===== src/rtl/lfsr_pkg.sv =====
// lfsr_pkg: sizes, seed and LFSR step shared by the checker and the writer-side LFSR.
package lfsr_pkg;
  localparam int DW = 4;
  localparam int AW = 3;
  localparam int DEPTH = 8;
  localparam logic [DW-1:0] SEED = 4'b1001;
  typedef enum logic [1:0] {IDLE, READ, WAIT, HOLD} state_t;
  function automatic logic [DW-1:0] lfsr_next(input logic [DW-1:0] e);
    return {e[DW-2:0], e[DW-1] ^ e[DW-3]};
  endfunction
endpackage


===== src/rtl/lfsr_ref.sv =====
// lfsr_ref: seed-loaded reference LFSR; can step twice when a sample is captured and one is dropped together.
module lfsr_ref import lfsr_pkg::*; #(
  parameter logic [DW-1:0] INIT = SEED
) (
  input  logic          clk_125MHz,
  input  logic          reset_n,
  input  logic          i_adv,
  input  logic          i_drop,
  output logic [DW-1:0] o_value
);
  logic [DW-1:0] r_value;
  logic [DW-1:0] w_step;
  assign w_step = i_adv ? lfsr_next(r_value) : r_value;
  assign o_value = r_value;
  always_ff @(posedge clk_125MHz or negedge reset_n)
    if (!reset_n) r_value <= INIT;
    else r_value <= i_drop ? lfsr_next(w_step) : w_step;
endmodule


===== config.mk =====
export PLATFORM = asap7
export DESIGN_NAME = lfsr_ref
export DESIGN_NICKNAME = d
export VERILOG_FILES = /design/src/rtl/lfsr_pkg.sv /design/src/rtl/lfsr_ref.sv
export SDC_FILE = /design/constraint.sdc
export NUM_CORES = 1
export LEC_CHECK = 0
export BUFFER_PORTS_ARGS = -buffer_cell BUFx2_ASAP7_75t_R
export CAP_MARGIN = 20
export CORE_AREA = 1 1 5.1 5.3
export CORNER = TC
export DETAILED_ROUTE_END_ITERATION = 16
export DIE_AREA = 0 0 6.1 6.3
export PLACE_DENSITY = 0.48
export SETUP_SLACK_MARGIN = 20.0
export SYNTH_ARGS = -nofsm -noshare
export SYNTH_HDL_FRONTEND = slang
export SYNTH_SLANG_ARGS = --single-unit

===== constraint.sdc =====
# times in ps, capacitances in fF
create_clock -name clk_125MHz -period 430 [get_ports clk_125MHz]
set_input_delay 43 -clock clk_125MHz [delete_from_list [all_inputs] [get_ports clk_125MHz]]
set_output_delay 43 -clock clk_125MHz [all_outputs]
set_load 3 [all_outputs]

==> impl_metrics.py, run 1 <==
metrics = {
    "run_status": {
        "outcome": "finished, final reports clean",
    },
    "route": {
        "vias_per_cell": 3.85,
        "drt-total-wl_um": 63,
        "ant_nets": 0,
        "wl_m4_um": 5,
        "drt-initial-drc-count": 11,
        "wl_m3_um": 29,
        "wl_m2_um": 23,
        "dr.pass1.iters": 2,
        "drc_errors": 0,
        "vias": 277,
        "wl_per_cell_um": 0.875,
    },
    "synthesis": {
        "yosysSeqAreaShare_pct": 37.3,
        "postSynthAreaPerCell_um2": 0.131,
        "synth_top_area_share_pct": 37.3,
        "synthCells": 31,
        "ys_ff_latch": 4,
        "synth_cell_types": 19,
        "synthArstFlopShare_pct": 100,
        "yosys-top-cells-count": "DFFASRHQNx1, INVx1, INVx2, NAND2x1",
        "synth_ff_type": "DFFASRHQNx1",
        "yosysWarnings": 1,
        "netlist_top_cells_area": "DFFASRHQNx1, NAND2x1, OA211x2",
        "synth_area_um2": 4.07,
        "synth_top_cell_by_area": "DFFASRHQNx1",
    },
    "critical_path": {
        "cp.required_ps": 387,
        "crit_type": "reg2out",
        "end_kind": "output port",
        "worst_setup_path_start_kind": "register",
        "worstPathArrival_ps": 146,
        "crit_fanout": 3,
    },
    "timing": {
        "tns_ps": 0,
        "fin_ws_ps": 241,
        "finalCritPeriodShare_pct": 44.1,
        "rsz0062_at_grt": "false",
        "slew_headroom_pct": 85.9,
        "fmax_mhz": 5280,
        "hold_viol": 0,
        "clock_skew_ps": 1.16,
        "worstMarginPinSlew_ps": 45.2,
        "period_needed_ps": 189,
        "finalSetupViolations": 0,
        "drv_slew": 0,
    },
    "cells_and_area": {
        "area_growth_pct": 36.9,
        "n_antenna_cell": 0,
        "nNetsFinal": 48,
        "largest_reg_flops": 4,
        "fin_cells": 72,
        "drive_above_1_share_pct": 52.4,
        "post-route-util_pct": 34.0,
    },
    "power_and_ir_drop": {
        "vdd_ir_drop_max_uv": 1670,
        "switching_share_pct": 35.8,
        "pwr-share-seq_pct": 33.5,
        "p_leak_uw": 0.00311,
        "p_total_uw": 50.5,
        "clockPowerShare_pct": 21.4,
        "p_sw_uw": 18.1,
        "internal_power_uw": 32.4,
        "pwr-share-comb_pct": 45.0,
        "powerDensity_nw_per_um2": 9070,
    },
    "min_path": {
        "hp-class": "in2async",
    },
    "placed_design": {
        "gp_congestion": 0.472,
        "port_buffers": 7,
        "dp_slack_ps": 249,
        "dp_cells": 69,
        "hpwlAfterDp_um": 58.6,
    },
    "clock_network": {
        "h-tree-depth": 1,
        "cts_buffer_depth": 2,
        "clock-sinks": 4,
        "root_buffer": "BUFx2",
        "ctsHoldBuffers": 0,
        "clock_latency_ps": 33,
        "cts.repair.resized": 0,
        "cts_tree": "done",
        "clk_pin_slew_worst_paths_ps": 9,
        "cts_buffers": 3,
        "postCtsSetupBuffers": 0,
    },
    "global_routing": {
        "grt_usage_pct": 2.29,
        "first_global_vias": 279,
        "grt_overflow": 0,
        "grt_pass1_wl_um": 108,
        "grt_max_degree": 9,
    },
    "floorplan": {
        "dieArea_um2": 38.4,
        "io_pins": 8,
        "die-height_um": 6.30,
        "rows": 15,
        "coreArea_um2": 16.4,
        "start_util_pct": 24.8,
        "die_w_um": 6.10,
    },
    "run": {
        "cap_viol_max_count": 0,
    },
}
==> through the flow <==
step                hold WS [ps]  instance area, um2
global route                1.57                5.57
finish                      2.22                5.57
CTS                         2.16                5.57
global placement            38.5                5.35
floorplan                   16.3                4.20
detailed placement          38.6                5.35
==> power groups by stage <==
stage | clock network, uW | registers [uW] | logic [uW]
6_report | 10.8 | 16.9 | 22.8
5_1_grt | 11.4 | 17.3 | 23.8
4_1_cts | 11.0 | 17.1 | 23.0
3_5_place_dp | 0 | 17.2 | 23.0
3_3_place_gp | 0 | 17.2 | 23.0
2_1_floorplan | 0 | 16.7 | 18.7
==> path summary, 6_finish.rpt <==
kind                                      start              endpoint  slack (ps)  cells past startpoint
setup / recovery           o_value[1]$_DFF_PN0_            o_value[1]         241                      2
hold / removal                          reset_n  o_value[2]$_DFF_PN0_           2                      1
setup reg to reg           o_value[1]$_DFF_PN0_  o_value[0]$_DFF_PN1_         248                      4
hold reg to reg            o_value[2]$_DFF_PN0_  o_value[3]$_DFF_PN1_          88                      2
max in group asynchronous               reset_n  o_value[0]$_DFF_PN1_         404                      1
min in group clk_125MHz                  i_drop  o_value[2]$_DFF_PN0_          33                      2
==> routing by layer <==
layer | vias up | part of all wire [%] | track usage (%)
M3 | 10 | 46 | 4.23
M7 | - | 0 | 0
M4 | 4 | 7.9 | 1.49
M1 | 112 | - | -
M5 | 0 | 7.9 | 1.74
M2 | 151 | 37 | 3.91
M6 | 0 | 0 | 0
==> cell usage in the layout (no fill, tap or decap) <==
master	synthesis	routed
BUFx2	0	10
INVx1	4	4
DFFASRHQNx1	4	4
TIEHIx1	1	4
INVx2	3	3
NAND2x1	3	3
AO21x1	2	2
OA211x2	2	2
AND2x2	1	1
AOI21x1	1	1
XNOR2x1	1	1
OA21x2	1	1
NOR2x1	1	1
XOR2x2	1	1
AO21x2	1	1
OR2x2	1	1
XNOR2x2	1	1
OA222x2	1	1
==> cells by family after synthesis <==
family,after synthesis,share of synthesized area [%]
flip-flops,4,37.3
buffers and inverters,9,14.3
XOR/XNOR,3,12.2
AND/OR/NAND/NOR,6,12.9
other,1,1.08
AO/OA/AOI/OAI,8,22.2
==> area by class of cell <==
cell class	count	area, um2
Tie cell	4	0.175
Sequential cell	4	1.52
Timing Repair Buffer	7	0.510
Inverter	7	0.350
Clock buffer	3	0.219
Tap cell	30	0.875
Fill cell	92	10.8
Multi-Input combinational cell	17	1.92
==> critical path: stages (launching register included) <==
cell,delay (ps)
DFFASRHQNx1,71
INVx2,16
BUFx2,25
Note: power is estimated with default switching activity, not from simulation.
==> inputs of run 2 (changes only) <==
==> constraint.sdc (replaced) <==
# times in ps, capacitances in fF
create_clock -name clk_125MHz -period 175 [get_ports clk_125MHz]
set_input_delay 17.5 -clock clk_125MHz [delete_from_list [all_inputs] [get_ports clk_125MHz]]
set_output_delay 17.5 -clock clk_125MHz [all_outputs]
set_load 3 [all_outputs]
==> impl_metrics.py, run 2 (synthesized netlist as in run 1, its figures left out) <==
metrics = {
    "critical_path": {
        "critical-path-slowest-cell": "DFFASRHQNx1",
        "critPathLaunch": "o_value[1]$_DFF_PN0_",
        "crit_fanout": 3,
        "reg2reg_from": "o_value[1]$_DFF_PN0_",
        "cp.required_ps": 192,
        "worst_setup_path_start_kind": "register",
        "worstPathArrival_ps": 202,
        "crit_type": "reg2reg",
        "cp_cell_sequence": "XNOR2x1, NAND2x1, OA211x2, AO21x2",
        "end_kind": "register",
        "rrSetupSlack_ps": -10,
        "cp_slowest_stage_delay_ps": 73,
    },
    "route": {
        "drc_errors": 0,
        "wl_per_cell_um": 0.882,
        "ant_nets": 0,
        "dr.pass1.iters": 2,
        "wl_m3_um": 32,
        "wl_m2_um": 24,
        "top_layer_used": "M5",
        "drt-initial-drc-count": 9,
        "wl_m4_um": 3,
        "vias": 287,
        "drt-total-wl_um": 67,
        "vias_per_cell": 3.78,
    },
    "global_routing": {
        "grt_max_degree": 9,
        "grt_overflow": 0,
        "grt_pass1_wl_um": 112,
        "grt_usage_pct": 2.39,
        "first_global_vias": 316,
    },
    "cells_and_area": {
        "nNetsFinal": 52,
        "area_growth_pct": 49.5,
        "fin_cells": 76,
        "n_antenna_cell": 0,
        "stdcell_area_um2": 6.08,
        "multiInputGateArea_um2": 1.92,
        "fillers": 93,
        "largest_reg_flops": 4,
        "final_cell_mix": "BUFx2, INVx2, DFFASRHQNx1, TIEHIx1, BUFx3",
        "drive_above_1_share_pct": 58.7,
        "regArea_um2": 1.52,
        "final_common_cell": "BUFx2",
    },
    "floorplan": {
        "dieArea_um2": 38.4,
        "start_util_pct": 24.8,
        "die_w_um": 6.10,
        "coreArea_um2": 16.4,
        "io_pins": 8,
        "die-height_um": 6.30,
        "rows": 15,
    },
    "run": {
        "cap_viol_max_count": 0,
    },
    "placed_design": {
        "port_buffers": 7,
        "hpwlAfterDp_um": 59.3,
        "dp_slack_ps": -9.95,
        "gp_congestion": 0.457,
        "dp_cells": 70,
        "dpl_cell_area_um2": 5.44,
    },
    "clock_network": {
        "clk_pin_slew_worst_paths_ps": 9,
        "cts_buffer_depth": 2,
        "root_buffer": "BUFx2",
        "cts_tree": "done",
        "clock_latency_ps": 34,
        "cts_buffers": 3,
        "h-tree-depth": 1,
        "clock-sinks": 4,
    },
    "timing": {
        "period_needed_ps": 185,
        "hold_viol": 0,
        "fin_ws_ps": -9.58,
        "finalSetupViolations": 3,
        "tns_ps": -18.9,
        "fmax_mhz": 5420,
        "clock_skew_ps": 1.17,
        "drv_slew": 0,
        "slew_headroom_pct": 84.8,
        "worstMarginPinSlew_ps": 48.7,
        "rsz0062_at_grt": "true",
        "finalCritPeriodShare_pct": 105,
    },
    "run_status": {
        "violations": "setup timing",
        "outcome": "complete, but fails checks",
    },
    "power_and_ir_drop": {
        "p_leak_uw": 0.00383,
        "powerDensity_nw_per_um2": 22600,
        "vdd_ir_drop_max_uv": 3870,
    },
    "min_path": {
        "hp-start": "i_drop",
        "hp-class": "in2reg",
    },
}
[run 2: path summary, 6_finish.rpt]
check / endpoint / cells past startpoint
setup / recovery: o_value[0]$_DFF_PN1_ / 4
min in group asynchronous: o_value[1]$_DFF_PN0_ / 3
hold / removal: o_value[2]$_DFF_PN0_ / 2
max in group asynchronous: o_value[3]$_DFF_PN1_ / 3
setup reg to reg: o_value[0]$_DFF_PN1_ / 4
hold reg to reg: o_value[2]$_DFF_PN0_ / 2
[run 2: repair_timing]
| item | CTS | global route |
|---|---|---|
| hold endpoints to repair | 4 | 0 |
| resized for setup | 7 | 0 |
| pin swaps | 4 | 2 |
| setup buffers | 0 | 1 |
| gates cloned | 0 | 0 |
| hold buffers | 2 | 0 |
| endpoints found under the setup margin | 8 | 8 |
[run 2: area by class of cell]
class / count / area share (%)
multi-input combinational: 17 / 31.7
sequential: 4 / 24.9
timing repair buffer: 11 / 16.5
tap: 30 / 14.4
inverter: 7 / 6.00
clock buffer: 3 / 3.60
tie: 4 / 2.88
[run 2: metrics by stage]
stage,total power (uW),utilization [%],hold WS (ps)
6_report,137,37.1,6.42
5_1_grt,142,37.1,7.34
4_1_cts,137,36.5,6.68
3_5_place_dp,101,33.2,12.9
3_3_place_gp,101,33.2,12.8
2_1_floorplan,87.2,-,-9.17
[run 2: critical path: cells and delay by family (launching register included)]
| family | cells | cell delay (ps) |
|---|---|---|
| AOI/OAI and AO/OA | 2 | 43 |
| xor gates and xnor gates | 1 | 34 |
| DFF | 1 | 73 |
| and+or+nand+nor | 1 | 17 |
[run 2: layer usage]
metal	global-route usage (%)	vias up
M7	0	-
M6	0	0
M5	2.50	0
M4	0.803	5
M3	4.23	12
M2	4.33	150
M1	-	120
[run 2: report_power, final]
group	switching [uW]	internal (uW)
Clock	9.71	17.2
Sequential	7.88	33.7
Combinational	29.9	39.0
==> inputs of run 3 (changes only) <==
--- a/config.mk
+++ b/config.mk
@@ -11,7 +11,8 @@
 export CORNER = TC
 export DETAILED_ROUTE_END_ITERATION = 16
 export DIE_AREA = 0 0 6.1 6.3
-export PLACE_DENSITY = 0.48
+export MAX_ROUTING_LAYER = M5
+export PLACE_DENSITY = 0.47
 export SETUP_SLACK_MARGIN = 20.0
 export SYNTH_ARGS = -nofsm -noshare
 export SYNTH_HDL_FRONTEND = slang
==> impl_metrics.py, run 3 (synthesized netlist as in run 1, its figures left out) <==
metrics = {
    "run_status": {
        "outcome": "complete, but fails checks",
        "violations": "setup timing",
    },
    "clock_network": {
        "cts_buffer_depth": 2,
        "clock-sinks": 4,
        "cts_buffers": 3,
        "h-tree-depth": 1,
        "clock_latency_ps": 34,
        "cts_tree": "done",
        "clk_pin_slew_worst_paths_ps": 10,
        "root_buffer": "BUFx2",
    },
    "global_routing": {
        "grt_overflow": 0,
        "grt_usage_pct": 3.11,
        "first_global_vias": 281,
        "grt_pass1_wl_um": 106,
        "grt_max_degree": 9,
    },
    "floorplan": {
        "die_w_um": 6.10,
        "io_pins": 8,
        "coreArea_um2": 16.4,
        "rows": 15,
        "die-height_um": 6.30,
        "start_util_pct": 24.8,
        "dieArea_um2": 38.4,
    },
    "timing": {
        "whs_ps": 5.62,
        "fmax_mhz": 5480,
        "slew_headroom_pct": 85.0,
        "rsz0062_at_grt": "true",
        "period_needed_ps": 183,
        "hold_viol": 0,
        "tns_ps": -13.4,
        "finalCritPeriodShare_pct": 104,
        "clock_skew_ps": 1.47,
        "worstMarginPinSlew_ps": 47.9,
        "finalSetupViolations": 3,
        "drv_slew": 0,
        "fin_ws_ps": -7.63,
    },
    "route": {
        "vias_per_cell": 3.76,
        "drt-initial-drc-count": 0,
        "drt-total-wl_um": 64,
        "vias": 282,
        "drc_errors": 0,
        "dr.pass1.iters": 1,
        "ant_nets": 0,
        "wl_per_cell_um": 0.853,
    },
    "critical_path": {
        "crit_type": "reg2reg",
        "cp.required_ps": 192,
        "worstPathArrival_ps": 199,
        "cp_cell_sequence": "XNOR2x1, NAND2x1, OA21x2, AO21x2",
        "cp_slowest_stage_delay_ps": 72,
        "worst_setup_path_start_kind": "register",
        "crit_fanout": 3,
        "end_kind": "register",
        "critical-path-slowest-cell": "DFFASRHQNx1",
    },
    "power_and_ir_drop": {
        "powerDensity_nw_per_um2": 22300,
        "p_total_uw": 132,
        "vdd_ir_drop_max_uv": 3900,
        "p_leak_uw": 0.00359,
    },
    "cells_and_area": {
        "final_common_cell": "BUFx2",
        "final_cell_mix": "BUFx2, INVx1, DFFASRHQNx1, TIEHIx1, BUFx3",
        "area_growth_pct": 45.5,
        "n_antenna_cell": 0,
        "nNetsFinal": 51,
        "largest_reg_flops": 4,
        "drive_above_1_share_pct": 55.6,
    },
    "placed_design": {
        "gp_congestion": 0.471,
        "port_buffers": 7,
        "hpwlAfterDp_um": 55.8,
    },
    "run": {
        "cap_viol_max_count": 0,
    },
    "min_path": {
        "hp-class": "in2reg",
    },
}
## run 3: cell types whose count changed in the layout (fill, tap and decap cells not counted)
cell / previous run / this run
BUFx6f: 2 / 1
INVx1: 3 / 4
INVx2: 4 / 3
## run 3: repair_timing
| action | CTS | global route |
|---|---|---|
| setup buffers | 1 | 0 |
| resized for setup | 5 | 0 |
| pin swaps | 3 | 1 |
| hold buffers | 2 | 0 |
| setup endpoints to repair | 8 | 8 |
| endpoints found under the hold margin | 4 | 0 |
## run 3: path summary, 6_finish.rpt
kind / startpoint / end / slack, ps / depth (start not counted)
max reg2reg: o_value[1]$_DFF_PN0_ / o_value[0]$_DFF_PN1_ / -8 / 4
min: i_drop / o_value[2]$_DFF_PN0_ / 6 / 2
max in group asynchronous: reset_n / o_value[0]$_DFF_PN1_ / 143 / 3
max: o_value[1]$_DFF_PN0_ / o_value[0]$_DFF_PN1_ / -8 / 4
min reg2reg: o_value[3]$_DFF_PN1_ / o_value[3]$_DFF_PN1_ / 91 / 2
min in group asynchronous: reset_n / o_value[2]$_DFF_PN0_ / 7 / 3
## run 3: worst max-delay path: cells and delay by family (launching register included)
kind            cells  cell delay [ps]
compound gates      2               45
xor+xnor            1               33
flops               1               72
simple gates        1               14
## run 3: final cells by class
cell class	instances	area [um2]
timing repair buffer	10	0.860
multi-input combinational	17	1.92
tie	4	0.175
inverter	7	0.350
clock buffer	3	0.219
tap	30	0.875
sequential	4	1.52
fill	95	10.5
## run 3: power by group
group | switching [uW] | internal (uW)
clock | 10.0 | 17.2
combinational | 28.0 | 35.1
sequential | 8.23 | 33.7
## run 3: metrics by stage
step                      setup slack [ps]  area (um2)  instances  util (%)
final                                -7.63        5.92         75      36.1
after global placement               -8.37        5.35         69      32.6
after detailed placement             -8.20        5.35         69      32.6
after global routing                 -11.5        5.92         75      36.1
after floorplan                    -0.0583        4.20         34         -
after CTS                            -8.20        5.92         75      36.1
## run 3: routing by layer
metal	wire length, um	up-vias	global-route usage, %
M7	0	-	-
M6	0	0	-
M5	6	0	2.83
M4	4	7	1.26
M3	30	13	4.15
M2	23	144	3.70
M1	-	118	-
